[config.mk]
export PLATFORM = asap7
export DESIGN_NAME = mem_arbiter
export DESIGN_NICKNAME = d
export VERILOG_FILES = /design/src/rtl/core_pkg.sv /design/src/rtl/mem_arbiter.sv
export SDC_FILE = /design/constraint.sdc
export NUM_CORES = 1
export LEC_CHECK = 0
export ABC_AREA = 1
export BUFFER_PORTS_ARGS = -buffer_cell BUFx2_ASAP7_75t_R
export CELL_PAD_IN_SITES_DETAIL_PLACEMENT = 1
export CELL_PAD_IN_SITES_GLOBAL_PLACEMENT = 1
export CORE_MARGIN = 1
export CORE_UTILIZATION = 36
export CORNER = BC
export CTS_BUF_LIST = BUFx2_ASAP7_75t_R BUFx4_ASAP7_75t_R BUFx8_ASAP7_75t_R
export DETAILED_ROUTE_END_ITERATION = 10
export PLACE_DENSITY = 0.85
export SLEW_MARGIN = 10
export SYNTH_ARGS = -nofsm -noshare
export SYNTH_HDL_FRONTEND = slang
export SYNTH_SLANG_ARGS = --single-unit
[constraint.sdc]
# times in ps, capacitances in fF
create_clock -name clk -period 300 [get_ports clk]
set_input_delay 45 -clock clk [delete_from_list [all_inputs] [get_ports clk]]
set_output_delay 45 -clock clk [all_outputs]
set_load 10 [all_outputs]
[src/rtl/core_pkg.sv]
// ============================================================================
// Module   : core_pkg
// Purpose  : Shared widths and enums for the IF/DM memory arbiter.
// Revision : 1.0 - initial release
// ============================================================================
`default_nettype none

package core_pkg;

  localparam int AW_DEF = 32;
  localparam int DW_DEF = 32;

  typedef enum logic [1:0] {
    IDLE = 2'd0,
    REQ  = 2'd1,
    RESP = 2'd2
  } state_t;

  typedef enum logic {
    OWN_IF = 1'b0,
    OWN_DM = 1'b1
  } owner_t;

endpackage

`default_nettype wire

[src/rtl/mem_arbiter.sv]
// ============================================================================
// Module   : mem_arbiter
// Purpose  : Two-master (IF/DM) arbiter onto one memory port, one outstanding
//            transaction, DM priority with bounded IF starvation.
// Revision : 1.0 - initial release
// ============================================================================
`default_nettype none

module mem_arbiter
  import core_pkg::*;
#(
  parameter int AW       = AW_DEF,
  parameter int DW       = DW_DEF,
  parameter int MAX_WAIT = 4
) (
  input  logic              clk,
  input  logic              rst,
  input  logic              if_req,
  input  logic [AW-1:0]     if_addr,
  output logic              if_gnt,
  output logic              if_rvalid,
  output logic [DW-1:0]     if_rdata,
  input  logic              dm_req,
  input  logic              dm_we,
  input  logic [DW/8-1:0]   dm_be,
  input  logic [AW-1:0]     dm_addr,
  input  logic [DW-1:0]     dm_wdata,
  output logic              dm_gnt,
  output logic              dm_rvalid,
  output logic [DW-1:0]     dm_rdata,
  output logic              mem_req,
  output logic              mem_we,
  output logic [DW/8-1:0]   mem_be,
  output logic [AW-1:0]     mem_addr,
  output logic [DW-1:0]     mem_wdata,
  input  logic              mem_gnt,
  input  logic              mem_rvalid,
  input  logic [DW-1:0]     mem_rdata,
  output logic              busy,
  output logic              err_spurious
);

  localparam int c_cw = (MAX_WAIT > 0) ? $clog2(MAX_WAIT + 1) : 1;
  localparam logic [c_cw-1:0] c_max_wait = c_cw'(MAX_WAIT);

  state_t              r_state;
  owner_t              r_owner;
  logic [c_cw-1:0]     r_starve;
  logic                r_err;
  logic                r_mem_req;
  logic                r_mem_we;
  logic [DW/8-1:0]     r_mem_be;
  logic [AW-1:0]       r_mem_addr;
  logic [DW-1:0]       r_mem_wdata;

  logic w_any_req;
  logic w_arb;
  logic w_pick_if;
  logic w_gnt;
  logic w_rsp;

  assign w_any_req = if_req | dm_req;
  assign w_arb     = w_any_req & ((r_state == IDLE) | ((r_state == RESP) & mem_rvalid));
  // IF only overtakes a competing DM request once it has been passed over MAX_WAIT times
  assign w_pick_if = if_req & (~dm_req | (r_starve == c_max_wait));
  assign w_gnt     = (r_state == REQ) & mem_gnt;
  assign w_rsp     = (r_state == RESP) & mem_rvalid;

  always_ff @(posedge clk or posedge rst) begin
    if (rst) begin
      r_state     <= IDLE;
      r_owner     <= OWN_DM;
      r_starve    <= '0;
      r_err       <= 1'b0;
      r_mem_req   <= 1'b0;
      r_mem_we    <= 1'b0;
      r_mem_be    <= '0;
      r_mem_addr  <= '0;
      r_mem_wdata <= '0;
    end else begin
      if (mem_rvalid && (r_state != RESP))
        r_err <= 1'b1;

      if (!if_req)
        r_starve <= '0;
      else if (w_gnt) begin
        if (r_owner == OWN_IF)
          r_starve <= '0;
        else if (r_starve != c_max_wait)
          r_starve <= r_starve + 1'b1;
      end

      case (r_state)
        REQ: if (mem_gnt) begin
          r_mem_req <= 1'b0;
          r_state   <= RESP;
        end
        RESP: if (mem_rvalid && !w_any_req)
          r_state <= IDLE;
        default: r_state <= r_state;
      endcase

      // A new arbitration overrides the plain state transitions above
      if (w_arb) begin
        r_state   <= REQ;
        r_mem_req <= 1'b1;
        if (w_pick_if) begin
          r_owner     <= OWN_IF;
          r_mem_we    <= 1'b0;
          r_mem_be    <= '1;
          r_mem_addr  <= if_addr;
          r_mem_wdata <= '0;
        end else begin
          r_owner     <= OWN_DM;
          r_mem_we    <= dm_we;
          r_mem_be    <= dm_be;
          r_mem_addr  <= dm_addr;
          r_mem_wdata <= dm_wdata;
        end
      end
    end
  end

  assign if_gnt       = w_gnt & (r_owner == OWN_IF);
  assign dm_gnt       = w_gnt & (r_owner == OWN_DM);
  assign if_rvalid    = w_rsp & (r_owner == OWN_IF);
  assign dm_rvalid    = w_rsp & (r_owner == OWN_DM);
  assign if_rdata     = if_rvalid ? mem_rdata : '0;
  assign dm_rdata     = dm_rvalid ? mem_rdata : '0;
  assign mem_req      = r_mem_req;
  assign mem_we       = r_mem_we;
  assign mem_be       = r_mem_be;
  assign mem_addr     = r_mem_addr;
  assign mem_wdata    = r_mem_wdata;
  assign busy         = (r_state != IDLE);
  assign err_spurious = r_err;

endmodule

`default_nettype wire

[asap7_excerpts/config.mk]
# From asap7/config.mk (excerpt)
# The design's config.mk overrides what is set with ?=.
export DONT_USE_CELLS          = *x1p*_ASAP7* *xp*_ASAP7*
export DONT_USE_CELLS          += SDF* ICG*
export MIN_ROUTING_LAYER       ?= M2
export MIN_CLK_ROUTING_LAYER   ?= M4
export MAX_ROUTING_LAYER       ?= M7
[asap7_excerpts/tech.lef]
# From asap7/lef/asap7_tech_1x_201209.lef (excerpt)
LAYER M2
  TYPE ROUTING ;
  DIRECTION HORIZONTAL ;
  WIDTH 0.018 ;
  PITCH 0.045 0.036 ;
END M2
LAYER M3
  TYPE ROUTING ;
  DIRECTION VERTICAL ;
  PITCH 0.036 ;
  WIDTH 0.018 ;
END M3
LAYER M4
  TYPE ROUTING ;
  DIRECTION HORIZONTAL ;
  PITCH 0.048 ;
  WIDTH 0.024 ;
END M4
LAYER M5
  TYPE ROUTING ;
  DIRECTION VERTICAL ;
  PITCH 0.048 ;
  WIDTH 0.024 ;
END M5
LAYER M6
  TYPE ROUTING ;
  DIRECTION HORIZONTAL ;
  PITCH 0.064 ;
  WIDTH 0.032 ;
END M6
LAYER M7
  TYPE ROUTING ;
  DIRECTION VERTICAL ;
  PITCH 0.064 ;
  WIDTH 0.032 ;
  TYPE ROUTING ;
  DIRECTION VERTICAL ;
END M7
# From asap7/lef/asap7sc7p5t_28_R_1x_220121a.lef (excerpt)
SITE asap7sc7p5t
  CLASS CORE ;
  SIZE 0.054 BY 0.270 ;
END asap7sc7p5t
[asap7_excerpts/setRC.tcl]
# From asap7/setRC.tcl (excerpt)
# Resistance in kohm and capacitance in fF, per um of wire. Final timing uses extracted values instead.
set_layer_rc -layer M2 -resistance 4.62311E-02 -capacitance 1.84542E-01
set_layer_rc -layer M3 -resistance 3.63251E-02 -capacitance 1.53955E-01
set_layer_rc -layer M4 -resistance 2.03083E-02 -capacitance 1.89434E-01
set_layer_rc -layer M5 -resistance 1.93005E-02 -capacitance 1.71593E-01
set_layer_rc -layer M6 -resistance 1.18619E-02 -capacitance 1.76146E-01
set_layer_rc -layer M7 -resistance 1.25311E-02 -capacitance 1.47030E-01
set_wire_rc -signal -resistance 3.23151E-02 -capacitance 1.73323E-01
set_wire_rc -clock -resistance 5.13971E-02 -capacitance 1.44549E-01
[asap7_excerpts/cells.lib]
/* Excerpt of the cell library that the flow read, with its values unchanged. Cells: for some kinds
   of gate, the type with the most instances after synthesis of run 1. Some cells of the worst setup
   path after synthesis of run 1 are included. Delay tables are given for some arcs of that path,
   cut to the rows and columns near its slews and loads. All files have the units and conditions of
   the first. Everything else is left out. */
/* asap7/lib/NLDM/asap7sc7p5t_AO_RVT_FF_nldm_211120.lib.gz */
library (asap7sc7p5t_AO_RVT_FF_nldm_211120) {
  delay_model : table_lookup;
  capacitive_load_unit (1,ff);
  leakage_power_unit : "1pW";
  time_unit : "1ps";
  voltage_unit : "1V";
  nom_temperature : 0;
  nom_voltage : 0.77;
  operating_conditions (PVT_0P77V_0C) {
    process : 1;
    temperature : 0;
    voltage : 0.77;
  }
  cell (AOI21x1_ASAP7_75t_R) {
    area : 0.11664;
    leakage_power () {
      value : 80.7926;
    }
    pin (Y) {
      direction : output;
      function : "(!A1 * !B) + (!A2 * !B)";
    }
    pin (A1) {
      direction : input;
      capacitance : 1.23979;
      rise_capacitance : 1.22328;
      fall_capacitance : 1.23979;
    }
    pin (A2) {
      direction : input;
      capacitance : 1.08977;
      rise_capacitance : 1.08884;
      fall_capacitance : 1.08977;
    }
    pin (B) {
      direction : input;
      capacitance : 1.24162;
      rise_capacitance : 1.24162;
      fall_capacitance : 1.23913;
    }
  }
}
/* asap7/lib/NLDM/asap7sc7p5t_INVBUF_RVT_FF_nldm_220122.lib.gz */
library (asap7sc7p5t_INVBUF_RVT_FF_nldm_211120) {
  lu_table_template (delay_template_7x7_x1) {
    variable_1 : input_net_transition;
    variable_2 : total_output_net_capacitance;
  }
  cell (BUFx2_ASAP7_75t_R) {
    area : 0.0729;
    pin (Y) {
      direction : output;
      function : "A";
      timing () {
        related_pin : "A";
        timing_sense : positive_unate;
        timing_type : combinational;
        cell_fall (delay_template_7x7_x1) {
          index_1 ("20, 40, 80");
          index_2 ("5.76, 11.52");
          values ( \
            "24.1683, 31.066", \
            "29.1814, 36.1697", \
            "36.0939, 43.2757" \
          );
        }
      }
    }
    pin (A) {
      direction : input;
      capacitance : 0.577042;
      rise_capacitance : 0.577042;
      fall_capacitance : 0.576706;
    }
  }
  cell (INVx1_ASAP7_75t_R) {
    area : 0.04374;
    leakage_power () {
      value : 32.6162;
    }
    pin (Y) {
      direction : output;
      function : "!A";
      timing () {
        related_pin : "A";
        timing_sense : negative_unate;
        timing_type : combinational;
        cell_rise (delay_template_7x7_x1) {
          index_1 ("5, 10, 20");
          index_2 ("2.88, 5.76");
          values ( \
            "10.9386, 18.4988", \
            "12.5882, 20.1878", \
            "16.0743, 23.6779" \
          );
        }
      }
    }
    pin (A) {
      direction : input;
      capacitance : 0.683716;
      rise_capacitance : 0.683678;
      fall_capacitance : 0.683716;
    }
  }
}
/* asap7/lib/NLDM/asap7sc7p5t_OA_RVT_FF_nldm_211120.lib.gz */
library (asap7sc7p5t_OA_RVT_FF_nldm_211120) {
  cell (OAI21x1_ASAP7_75t_R) {
    area : 0.11664;
    leakage_power () {
      value : 91.5746;
    }
    pin (Y) {
      direction : output;
      function : "(!A1 * !A2) + (!B)";
    }
    pin (A1) {
      direction : input;
      capacitance : 1.23921;
      rise_capacitance : 1.23921;
      fall_capacitance : 1.22492;
    }
    pin (A2) {
      direction : input;
      capacitance : 1.07892;
      rise_capacitance : 1.07761;
      fall_capacitance : 1.07892;
    }
    pin (B) {
      direction : input;
      capacitance : 1.37889;
      rise_capacitance : 1.37827;
      fall_capacitance : 1.37889;
    }
  }
}
/* asap7/lib/NLDM/asap7sc7p5t_SIMPLE_RVT_FF_nldm_211120.lib.gz */
library (asap7sc7p5t_SIMPLE_RVT_FF_nldm_250407) {
  lu_table_template (delay_template_7x7) {
    variable_1 : input_net_transition;
    variable_2 : total_output_net_capacitance;
  }
  cell (NAND2x1_ASAP7_75t_R) {
    area : 0.08748;
    pin (Y) {
      direction : output;
      function : "(!A) + (!B)";
      timing () {
        related_pin : "B";
        timing_sense : negative_unate;
        timing_type : combinational;
        cell_fall (delay_template_7x7) {
          index_1 ("10, 20, 40");
          index_2 ("2.88, 5.76");
          values ( \
            "11.0664, 16.9149", \
            "13.8238, 19.9753", \
            "17.3905, 25.3686" \
          );
        }
      }
    }
    pin (A) {
      direction : input;
      capacitance : 1.07898;
      rise_capacitance : 1.07898;
      fall_capacitance : 1.04531;
    }
    pin (B) {
      direction : input;
      capacitance : 1.08055;
      rise_capacitance : 1.07894;
      fall_capacitance : 1.08055;
    }
  }
  cell (NOR2x1_ASAP7_75t_R) {
    area : 0.08748;
    cell_leakage_power : 45.8729;
    leakage_power () {
      value : 45.8729;
    }
    pin (Y) {
      direction : output;
      function : "(!A * !B)";
      timing () {
        related_pin : "B";
        timing_sense : negative_unate;
        timing_type : combinational;
        cell_rise (delay_template_7x7) {
          index_1 ("20, 40");
          index_2 ("5.76, 11.52, 23.04");
          values ( \
            "23.8618, 38.6546, 68.128", \
            "30.0901, 45.1159, 74.5354" \
          );
        }
      }
    }
    pin (A) {
      direction : input;
      capacitance : 1.08944;
      rise_capacitance : 1.05275;
      fall_capacitance : 1.08944;
    }
    pin (B) {
      direction : input;
      capacitance : 1.10419;
      rise_capacitance : 1.10419;
      fall_capacitance : 1.10223;
    }
  }
  cell (OR3x1_ASAP7_75t_R) {
    area : 0.08748;
    pin (Y) {
      direction : output;
      function : "(A) + (B) + (C)";
      timing () {
        related_pin : "A";
        timing_sense : positive_unate;
        timing_type : combinational;
        cell_fall (delay_template_7x7) {
          index_1 ("10, 20, 40");
          index_2 ("0.72, 1.44, 2.88");
          values ( \
            "19.2306, 21.7854, 26.045", \
            "22.079, 24.6317, 28.8915", \
            "26.5332, 29.1725, 33.542" \
          );
        }
      }
    }
    pin (A) {
      direction : input;
      capacitance : 0.653695;
      rise_capacitance : 0.653695;
      fall_capacitance : 0.652467;
    }
    pin (B) {
      direction : input;
      capacitance : 0.613187;
      rise_capacitance : 0.60146;
      fall_capacitance : 0.613187;
    }
    pin (C) {
      direction : input;
      capacitance : 0.646268;
      rise_capacitance : 0.633163;
      fall_capacitance : 0.646268;
    }
  }
}
/* asap7/lib/NLDM/asap7sc7p5t_SEQ_RVT_FF_nldm_220123.lib */
library (asap7sc7p5t_SEQ_RVT_FF_nldm_220123) {
  lu_table_template (delay_template_7x7) {
    variable_1 : input_net_transition;
    variable_2 : total_output_net_capacitance;
  }
  cell (DFFASRHQNx1_ASAP7_75t_R) {
    area : 0.37908;
    leakage_power () {
      value : 190.671;
    }
    pin (QN) {
      direction : output;
      function : "IQN";
      timing () {
        related_pin : "CLK";
        timing_sense : non_unate;
        timing_type : rising_edge;
        cell_rise (delay_template_7x7) {
          index_1 ("5, 10, 20");
          index_2 ("1.44, 2.88, 5.76, 11.52");
          values ( \
            "40.4758, 46.3054, 55.9834, 72.4464", \
            "42.001, 47.8334, 57.5094, 74.0094", \
            "44.7092, 50.5411, 60.2201, 76.7139" \
          );
        }
      }
    }
    pin (CLK) {
      direction : input;
      capacitance : 0.503152;
      rise_capacitance : 0.503152;
      fall_capacitance : 0.502958;
    }
    pin (D) {
      direction : input;
      capacitance : 0.623429;
      rise_capacitance : 0.623429;
      fall_capacitance : 0.620511;
    }
    pin (RESETN) {
      direction : input;
      capacitance : 0.802909;
      rise_capacitance : 0.802909;
      fall_capacitance : 0.800303;
    }
    pin (SETN) {
      direction : input;
      capacitance : 1.16446;
      rise_capacitance : 1.16211;
      fall_capacitance : 1.16446;
    }
    ff (IQN,IQNN) {
      clear : "!SETN";
      clocked_on : "CLK";
      next_state : "!D";
      preset : "!RESETN";
    }
  }
}
After elaboration in Yosys (flattened, before gate mapping) --
Index checks and enable logic that the tools add are counted.
Word-level totals: flip-flop bits (word level) 77
Operators by class: bitwise logic cells 13, muxes and demuxes 18, equal/unequal tests 9, reductions and logical operators 11, add/sub/neg operators 1
Operators with widths (count):
- $mux W32 | 4
- $mux W3 | 4
- $and A1 B1 Y1 | 8
- $mux W2 | 3
- $ne A3 B2 Y1 const B | 2
- $ne A3 B3 Y1 const B | 2
- $reduce_bool A2 Y1 | 3
- $mux W1 | 5
- $mux W4 | 1
- $pmux W2 S2 | 1
- $reduce_and A2 Y1 | 2
- $add A3 B1 Y3 const B | 1
- $eq A3 B3 Y1 const B | 1
- $or A1 B1 Y1 | 3
- $reduce_and A3 Y1 | 1
- $reduce_bool A3 Y1 | 1
- $eq A2 B1 Y1 const B | 1
- $eq A2 B2 Y1 const B | 1
- $logic_and A1 B1 Y1 | 2
- $logic_not A2 Y1 | 1
- $ne A2 B1 Y1 const B | 1
- $ne A2 B2 Y1 const B | 1
- $not A1 Y1 | 2
- $logic_not A1 Y1 | 1

Depth between registers and ports, before layout --
Gate-level depths: netlist of run 1.
word-level depth 6, gate-level depth with buffers 8, mapped depth without buffers 6

Worst setup path after synthesis of run 1 --
No wires, ideal clock.
path kind register to output, from register r_state[0], to output if_rdata[10], path buffers 1, arrival time 185.7 ps, stages on the path, launching flop included 7, setup slack 69.3 ps, cells stage by stage DFFASRHQNx1 INVx1 OR3x1 INVx1 NAND2x1 BUFx2 NOR2x1
On the way: cells in the longest elaborated chain, start to end 4
RTL lines:
- start: declaration | line mem_arbiter.sv:46 | state_t r_state;
- start signal: assignment | line mem_arbiter.sv:100 | default: r_state <= r_state;
- $eq A2 B2 Y1 | line mem_arbiter.sv:67 | assign w_rsp = (r_state == RESP) & mem_rvalid;
- $and A1 B1 Y1 | line mem_arbiter.sv:67
- $and A1 B1 Y1 | line mem_arbiter.sv:126 | assign if_rvalid = w_rsp & (r_owner == OWN_IF);
- $mux W32 | line mem_arbiter.sv:128 | assign if_rdata = if_rvalid ? mem_rdata : '0;
- end: declaration | line mem_arbiter.sv:22 | output logic [DW-1:0] if_rdata,
No other way between the ends.

Worst setup path in the final report of run 1 --
from register r_state[0], to output dm_rdata[29]
On the way: cells in the longest elaborated chain, start to end 4
RTL lines:
- $eq A2 B2 Y1 | line mem_arbiter.sv:67
- $and A1 B1 Y1 | line mem_arbiter.sv:67
- $and A1 B1 Y1 | line mem_arbiter.sv:127 | assign dm_rvalid = w_rsp & (r_owner == OWN_DM);
- $mux W32 | line mem_arbiter.sv:129 | assign dm_rdata = dm_rvalid ? mem_rdata : '0;
- end: declaration | line mem_arbiter.sv:30 | output logic [DW-1:0] dm_rdata,
No other way between the ends.

Use of the excerpt's cells after synthesis of run 1 --
Instances and area:
- INVx1 | count 155, total area 6.780 sq um
- DFFASRHQNx1 | count 77, total area 29.189 sq um
- AOI21x1 | count 68, total area 7.932 sq um
- NOR2x1 | count 68, total area 5.949 sq um
- OAI21x1 | count 43, total area 5.016 sq um
- NAND2x1 | count 41, total area 3.587 sq um
- BUFx2 | count 22, total area 1.604 sq um
- OR3x1 | count 1, total area 0.087 sq um
- types not in the excerpt (13) | count 96, total area 11.125 sq um
- total | count 571, total area 71.267 sq um

Worst setup path after synthesis of run 1, arc by arc --
No wires, ideal clock.
Launch: path kind register to output, clock arrival at the launching flip-flop 0.0 ps
Arcs:
- DFFASRHQNx1 | pins CLK to QN, edge in and out rise to rise, slew at the input 0.0 ps, output load 2.95 fF, cell delay 45.0 ps
- INVx1 | pins A to Y, edge in and out rise to fall, slew at the input 27.8 ps, output load 2.37 fF, cell delay 14.3 ps
- OR3x1 | pins A to Y, edge in and out fall to fall, slew at the input 17.8 ps, output load 1.24 fF, cell delay 23.3 ps
- INVx1 | pins A to Y, edge in and out fall to rise, slew at the input 11.6 ps, output load 3.11 fF, cell delay 13.8 ps
- NAND2x1 | pins B to Y, edge in and out rise to fall, slew at the input 20.9 ps, output load 5.04 fF, cell delay 18.7 ps
- BUFx2 | pins A to Y, edge in and out fall to fall, slew at the input 28.5 ps, output load 11.02 fF, cell delay 32.6 ps
- NOR2x1 | pins B to Y, edge in and out fall to rise, slew at the input 30.3 ps, output load 10.00 fF, cell delay 38.0 ps
End of the path: arrival time 185.7 ps, data required time 255.0 ps, setup slack 69.3 ps

==> flow_summary.toml, run 1 <==
[critical_path]
critPathMaxFanout = 33
path_cells = "INVx1 > OR3x1 > INVx1 > NAND2x1 > BUFx6f > NOR2x1 > BUFx2"
cp-start-kind = "flip-flop"
critPathCaptureType = "primary output"
crit_top_cell = "INVx1"
crit_type = "reg -> out"
path_delay_family = "buffers and inverters"
required_ps = 255
slowest_stage = "DFFASRHQNx1"
arrival_ps = 248
path_buf_inv = 4
worst_path_largest_cell_delay_ps = 51

[layout]
nets = 1056
stdcell_count = 1023
layout_commonest_cell = "BUFx2"
area_growth_pct = 37.9
layout_common_cells = "BUFx2 (278), INVx1 (154), DFFASRHQNx1 (77), TIEHIx1 (77)"
drive_gt1_share_pct = 38.8
n_antenna_cell = 0

[floorplan]
die-height_um = 16.1
io_pins = 279
die_area_um2 = 258
die_w_um = 16.1
row_count = 51
start_util_pct = 36.9
core_um2 = 193

[route]
drtAntennaViolNets = 0
wl_per_cell_um = 1.86
drcViolationCount = 0
vias = 5818
drt_first_pass_iters = 4
drt_first_iter_violations = 67
routed_wl_mm = 1.90
routed_via_density = 5.69

[placement]
gp_congestion = 0.543
io_buffers = 278
dpl.cell_count = 1007
dp_hpwl_mm = 1.56

[run_status]
status = "finished, final reports clean"

[clock_tree]
numCtsBuffers = 9
worstSkewPairLatency_ps = 47
cts_tree = "done"
cts_setup_buffers = 0
h-tree-depth = 3
cts_sinks = 77
root_buffer = "BUFx4"
clkTransAtPathRegs_ps = 19
hold_buffers = 0
cts_buffer_depth = 2

[pwr]
irDropWorstVdd_mv = 5.67
power_switching_mw = 1.48
clkPwrFrac_pct = 8.5
power.density_mw_per_mm2 = 27400
intPower_mw = 1.22
p_seq_share_pct = 27.1
leakage_nw = 47.8
switching_share_pct = 54.9
pwr-share-comb_pct = 64.4

[sta]
drv_slew = 0
max_slew.worst_pin.slew_ps = 148
fmax_mhz = 3410
hold_violations = 0
rsz0062_at_grt = "no"
fin_crit_ps = 293
setup_viol = 0
finalClockSkew_ps = 2.42
fin_setup_tns_ps = 0
slew_headroom_pct = 53.7
post-route-period-util_pct = 97.7

[grt]
grt_first_pass_wirelength_mm = 2.95
grt_start_max_net_pins = 39
gr-usage-all-layers_pct = 8.95
grt_pass1_vias = 5710
grt.overflow.total = 0

[synth]
synth_cell_types = 21
synth_area_um2 = 71.3
ys_seq_elements = 77
synth-seq-area-share_pct = 41.0
syn_area_per_cell_um2 = 0.125
yosysWarnings = 1
synthTopCellsByArea = "DFFASRHQNx1 (41%), AOI21x1 (11%), INVx1 (9.5%)"
syn-instance-count = 571
yosys.area.top_type_share_pct = 41.0
synth_top_cell_by_area = "DFFASRHQNx1"

[run]
maxCapViolCount = 0

[min_path]
hp-class = "in -> reg"
==> power groups by stage <==
stage / sequential [mW] / combinational [mW] / clock (mW)
after floorplan: 0.729 / 1.42 / 0
after global routing: 0.741 / 1.80 / 0.243
after detailed placement: 0.742 / 1.75 / 0
after CTS: 0.731 / 1.75 / 0.233
after global placement: 0.739 / 1.74 / 0
final: 0.730 / 1.74 / 0.229
==> worst min-delay path: stages <==
cell	delay (ps)
BUFx2	10
INVx1	6
OAI21x1	6
==> what timing repair did <==
action / in CTS / in global routing
gates resized for setup: 3 / 4
gates cloned: 1 / 0
setup endpoints to repair: 24 / 60
pin swaps: 0 / 0
==> cells by family (layout without fill, tap and decap cells) <==
logic type	after synthesis	in the layout	synth area share [%]
compound gates	117	117	19.1
buf+inv	188	462	13.2
flops	77	77	41.0
other cells	1	77	0.0614
simple gates	188	188	26.6
==> sequential cells by signal, summed over array words and instances, names as in the netlist <==
register      count
mem_we            1
mem_req           1
mem_be            4
err_spurious      1
r_owner           1
r_starve          3
mem_wdata        32
mem_addr         32
r_state           2
==> cell type report <==
class	count	area (µm²)
Fill cell	1486	95.0
Multi-Input combinational cell	305	32.7
Sequential cell	77	29.2
Timing Repair Buffer	291	21.8
Inverter	156	6.85
Tie cell	77	3.37
Tap cell	102	2.97
Clock buffer	9	0.919
Clock inverter	6	0.481
==> synth_stat cells (all sizes together) <==
library cell and number:
AOI21 68, NAND2 43, OAI21 43, NAND3 33, OA21 3, OR2 2, DFFASRHQN 77, NOR2 68
AO21 2, INV 156, AOI221 1, OR3 1, BUF 32, TIEHI 1, AND3 1, AND2 40
==> final timing paths <==
| path | startpoint | slack (ps) | depth (start not counted) | to |
|---|---|---|---|---|
| hold reg to reg | err_spurious | 37 | 1 | err_spurious |
| max in group asynchronous | rst | 215 | 3 | mem_wdata[11] |
| setup reg to reg | r_state[1] | 66 | 6 | mem_wdata[18] |
| setup / recovery | r_state[0] | 7 | 7 | dm_rdata[29] |
| min in group asynchronous | rst | 15 | 2 | mem_wdata[2] |
| hold / removal | dm_wdata[3] | 6 | 3 | mem_wdata[3] |
==> stage by stage <==
| stage | setup slack, ps | utilization [%] | cell area, µm² | hold slack [ps] | power, mW |
|---|---|---|---|---|---|
| 2_1_floorplan | 52.6 | - | 74.6 | 35.8 | 2.15 |
| 3_3_place_gp | 52.6 | 50.0 | 96.6 | 37.0 | 2.48 |
| 3_5_place_dp | 50.5 | 50.0 | 96.6 | 37.1 | 2.49 |
| 4_1_cts | 0.704 | 50.8 | 98.2 | 3.19 | 2.72 |
| 5_1_grt | 0.173 | 50.8 | 98.3 | 1.78 | 2.78 |
| 6_report | 6.79 | 50.8 | 98.3 | 5.89 | 2.70 |
==> per-layer routing <==
layer / vias to the layer above / track usage (%) / wire (µm)
M2: 2992 / 18.3 / 659
M4: 142 / 4.67 / 230
M5: 0 / 4.69 / 155
M1: 2295 / - / -
M6: 0 / 0 / 0
M7: - / 0 / 0
M3: 389 / 16.6 / 855
(Power assumes the default switching activity.)
==> inputs of run 2 (changes only) <==
==> constraint.sdc (replaced) <==
# times in ps, capacitances in fF
create_clock -name clk -period 300 [get_ports clk]
set_input_delay 45 -clock clk [delete_from_list [all_inputs] [get_ports clk]]
set_output_delay 45 -clock clk [all_outputs]
set_load 1 [all_outputs]
==> flow_summary.toml, run 2 (synthesis gave the netlist of run 1 again) <==
[route]
drt_first_iter_violations = 104
wl_per_cell_um = 1.88
drt_first_pass_iters = 4
drcViolationCount = 0
routed_wl_mm = 1.92
routed_via_density = 5.73
vias = 5864
drtAntennaViolNets = 0

[sta]
setup_viol = 0
drv_slew = 0
hold_violations = 0
finalClockSkew_ps = 2.56
max_slew.worst_pin.slew_ps = 162
rsz0062_at_grt = "no"
fin_setup_tns_ps = 0
slew_headroom_pct = 49.5
fin_crit_ps = 292
post-route-period-util_pct = 97.4
fmax_mhz = 3420

[grt]
grt_first_pass_wirelength_mm = 3.01
grt_start_max_net_pins = 35
grt.overflow.total = 0
grt_pass1_vias = 5813
gr-usage-all-layers_pct = 9.12

[floorplan]
row_count = 51
die_w_um = 16.1
start_util_pct = 36.9
io_pins = 279
die-height_um = 16.1
die_area_um2 = 258
core_um2 = 193

[placement]
dp_hpwl_mm = 1.57
io_buffers = 278
dpl.cell_count = 1007
gp_congestion = 0.543

[clock_tree]
cts_tree = "done"
cts_buffer_depth = 2
cts_setup_buffers = 0
worstSkewPairLatency_ps = 47
root_buffer = "BUFx4"
cts_sinks = 77
numCtsBuffers = 9
h-tree-depth = 3
clkTransAtPathRegs_ps = 19

[layout]
drive_gt1_share_pct = 38.7
layout_common_cells = "BUFx2 (280), INVx1 (154), DFFASRHQNx1 (77), TIEHIx1 (77)"
layout_commonest_cell = "BUFx2"
nets = 1055
stdcell_count = 1023
n_antenna_cell = 0
area_growth_pct = 37.6

[critical_path]
worst_path_largest_cell_delay_ps = 52
arrival_ps = 247
path_cells = "INVx1 > OR3x1 > INVx1 > NAND2x1 > BUFx4 > NOR2x1 > BUFx2"
crit_type = "reg -> out"
slowest_stage = "DFFASRHQNx1"
critPathMaxFanout = 33
crit_path_start = "r_state[0]"
endpoint = "if_rdata[30]"
reg2reg_depth = 6
crit_top_cell = "INVx1"
critPathCaptureType = "primary output"
required_ps = 255
cp-start-kind = "flip-flop"
worstReg2RegStart = "r_state[1]"
worst_r2r_endpoint = "mem_wdata[28]"
reg2reg_slack_ps = 67

[min_path]
hp-class = "in -> reg"

[pwr]
finalPower_mw = 2.05
leakage_nw = 47.2
power.density_mw_per_mm2 = 20900
irDropWorstVdd_mv = 4.79

[run_status]
status = "finished, final reports clean"

[run]
maxCapViolCount = 0
run 2: timing repair:
action,4_1_cts,5_1_grt
gates resized for setup,0,3
endpoints found under the setup margin,0,35
hold buffers,0,0
run 2: per-stage QoR:
stage	setup slack, ps	cell area, µm²	util (%)	hold slack, ps
final	7.86	98.1	50.7	5.86
after global routing	1.45	98.1	50.7	1.90
after CTS	6.47	98.0	50.7	2.93
after detailed placement	61.2	96.5	49.9	37.7
after global placement	65.3	96.5	49.9	37.3
after floorplan	52.6	74.6	-	35.8
run 2: how the worst min path moves through the flow:
stage,startpoint,to,slack [ps],cells past startpoint
finish,dm_wdata[7],mem_wdata[7],6,3
global route,dm_wdata[21],mem_wdata[21],2,3
CTS,dm_wdata[7],mem_wdata[7],3,3
detailed placement,err_spurious,err_spurious,38,1
global placement,err_spurious,err_spurious,37,1
floorplan,err_spurious,err_spurious,36,1
run 2: worst max-delay path, delay by kind of cell, from the launching register on:
family        cells  cell delay (ps)
buf+inv           4               86
flops             1               52
simple gates      3               47
run 2: metal layers:
metal,track usage [%],vias to the layer above,routed length (µm)
M7,0,-,0
M6,0,0,0
M5,4.70,0,152
M4,4.31,147,212
M3,17.0,369,868
M2,19.1,3054,686
M1,-,2294,-
run 2: area by class of cell:
class	instances	area [µm²]
fillers	1498	95.3
multi-input cells	305	32.7
flip-flops and latches	77	29.2
repair buffers	290	21.5
inverters	156	6.85
tie cells	77	3.37
well taps	102	2.97
clock buffers	11	1.06
clock inverters	5	0.437
run 2: report_power, final:
group	switching (mW)	internal [mW]	total (mW)
combinational	0.594	0.483	1.08
sequential	0.0933	0.638	0.731
clock	0.147	0.0907	0.237
total	0.834	1.21	2.05
==> inputs of run 3 (changes only) <==
--- a/config.mk
+++ b/config.mk
@@ -7,14 +7,12 @@
 export LEC_CHECK = 0
 export ABC_AREA = 1
 export BUFFER_PORTS_ARGS = -buffer_cell BUFx2_ASAP7_75t_R
-export CELL_PAD_IN_SITES_DETAIL_PLACEMENT = 1
-export CELL_PAD_IN_SITES_GLOBAL_PLACEMENT = 1
 export CORE_MARGIN = 1
-export CORE_UTILIZATION = 36
+export CORE_UTILIZATION = 40
 export CORNER = BC
 export CTS_BUF_LIST = BUFx2_ASAP7_75t_R BUFx4_ASAP7_75t_R BUFx8_ASAP7_75t_R
 export DETAILED_ROUTE_END_ITERATION = 10
-export PLACE_DENSITY = 0.85
+export PLACE_DENSITY = 0.72
 export SLEW_MARGIN = 10
 export SYNTH_ARGS = -nofsm -noshare
 export SYNTH_HDL_FRONTEND = slang
==> flow_summary.toml, run 3 (synthesis gave the netlist of run 1 again) <==
[run_status]
status = "finished, final reports clean"

[sta]
slew_headroom_pct = 51.5
finalClockSkew_ps = 2.97
fin_crit_ps = 280
whs_ps = 6.46
max_slew.worst_pin.slew_ps = 155
setup_viol = 0
rsz0062_at_grt = "no"
drv_slew = 0
hold_violations = 0
fin_setup_tns_ps = 0
fmax_mhz = 3570
post-route-period-util_pct = 93.3

[pwr]
leakage_nw = 47.2
power.density_mw_per_mm2 = 20900
p_seq_share_pct = 35.6
clkPwrFrac_pct = 11.9
power_switching_uw = 821
irDropWorstVdd_mv = 6.50
intPower_mw = 1.22
switching_share_pct = 40.1
finalPower_mw = 2.05
pwr-share-comb_pct = 52.5

[floorplan]
start_util_pct = 40.6
core_um2 = 176
row_count = 49
die_area_um2 = 236
io_pins = 279
die_w_um = 15.3
die-height_um = 15.3

[grt]
grt_first_pass_wirelength_mm = 2.73
grt.overflow.total = 0
grt_pass1_vias = 5657
gr-usage-all-layers_pct = 9.12
grt_start_max_net_pins = 64

[route]
drcViolationCount = 0
drtAntennaViolNets = 0
routed_wl_mm = 1.74
wl_per_cell_um = 1.71
wl_m3_um = 713
vias = 5733
wl_m2_um = 589
dr_wl_m4_um = 286
top_layer = "M5"
routed_via_density = 5.64
drt_first_iter_violations = 69
drt_first_pass_iters = 4

[critical_path]
critPathCaptureType = "primary output"
slowest_stage = "DFFASRHQNx1"
path_cells = "INVx1 > OR3x1 > INVx1 > NAND2x1 > BUFx4f > INVx1 > BUFx2"
cp-start-kind = "flip-flop"
crit_type = "reg -> out"
worst_path_largest_cell_delay_ps = 51
arrival_ps = 235
required_ps = 255
path_buf_inv = 5
crit_top_cell = "INVx1"
critPathMaxFanout = 33
path_delay_family = "buffers and inverters"

[clock_tree]
numCtsBuffers = 9
cts_tree = "done"
root_buffer = "BUFx4"
h-tree-depth = 3
cts_buffer_depth = 2
cts_sinks = 77
worstSkewPairLatency_ps = 47
clkTransAtPathRegs_ps = 19

[layout]
nets = 1053
layout_common_cells = "BUFx2 (279), INVx1 (154), DFFASRHQNx1 (77), TIEHIx1 (77)"
stdcell_count = 1017
final_core_util_pct = 55.7
multiInputGateArea_um2 = 32.7
n_antenna_cell = 0
area_growth_pct = 37.4
layout_commonest_cell = "BUFx2"
fillerInstances = 994
seq_area_um2 = 29.2
drive_gt1_share_pct = 38.5

[placement]
dpl.cell_count = 1001
io_buffers = 278
gp_congestion = 0.556
dp_hpwl_mm = 1.38

[run]
maxCapViolCount = 0

[min_path]
hp-class = "in -> reg"
## run 3: metrics by stage
stage	area (µm²)	setup slack [ps]
after floorplan	74.6	52.6
after global placement	96.3	66.9
after detailed placement	96.3	66.5
after CTS	97.9	12.4
after global routing	97.9	4.06
final	97.9	20.2
## run 3: final cells by class
type / count / area share (%)
inverters: 156 / 7.00
clock buffers: 11 / 1.19
clock inverters: 5 / 0.417
well taps: 98 / 2.92
tie cells: 77 / 3.44
flip-flops and latches: 77 / 29.8
multi-input cells: 305 / 33.3
repair buffers: 288 / 21.9
## run 3: worst paths after layout
kind                              start       endpoint  slack (ps)  cells past startpoint
max                          r_state[0]      if_rvalid          20                      7
max reg2reg                 r_starve[0]   mem_wdata[3]          84                      6
min                         dm_wdata[6]   mem_wdata[6]           6                      3
min in group asynchronous           rst  mem_wdata[28]          19                      2
max in group asynchronous           rst   mem_addr[14]         201                      3
min reg2reg                err_spurious   err_spurious          38                      1
## run 3: power groups by stage
stage | Clock [mW] | Sequential, mW | Combinational [mW]
6_report | 0.243 | 0.729 | 1.07
5_1_grt | 0.260 | 0.740 | 1.14
4_1_cts | 0.249 | 0.730 | 1.08
3_5_place_dp | 0 | 0.741 | 1.08
3_3_place_gp | 0 | 0.740 | 1.08
2_1_floorplan | 0 | 0.729 | 0.765
## run 3: timing repair
item / in CTS / in global routing
gates resized for setup: 0 / 4
endpoints found under the hold margin: 0 / 0
endpoints found under the setup margin: 0 / 36
setup buffers: 0 / 0
hold buffers: 0 / 0
## run 3: worst reg2reg max path, stage delays in order (launching register included)
cell and delay [ps]:
DFFASRHQNx1 60, NAND2x1 23, OAI21x1 15, NAND2x2 21, NAND2x2 11, BUFx6f 19
OAI21x1 53
## run 3: per-layer routing
layer	vias up	GRT usage, %
M5	0	4.62
M7	-	0
M6	0	0
M3	418	15.9
M2	2882	19.9
M1	2290	-
M4	143	5.08
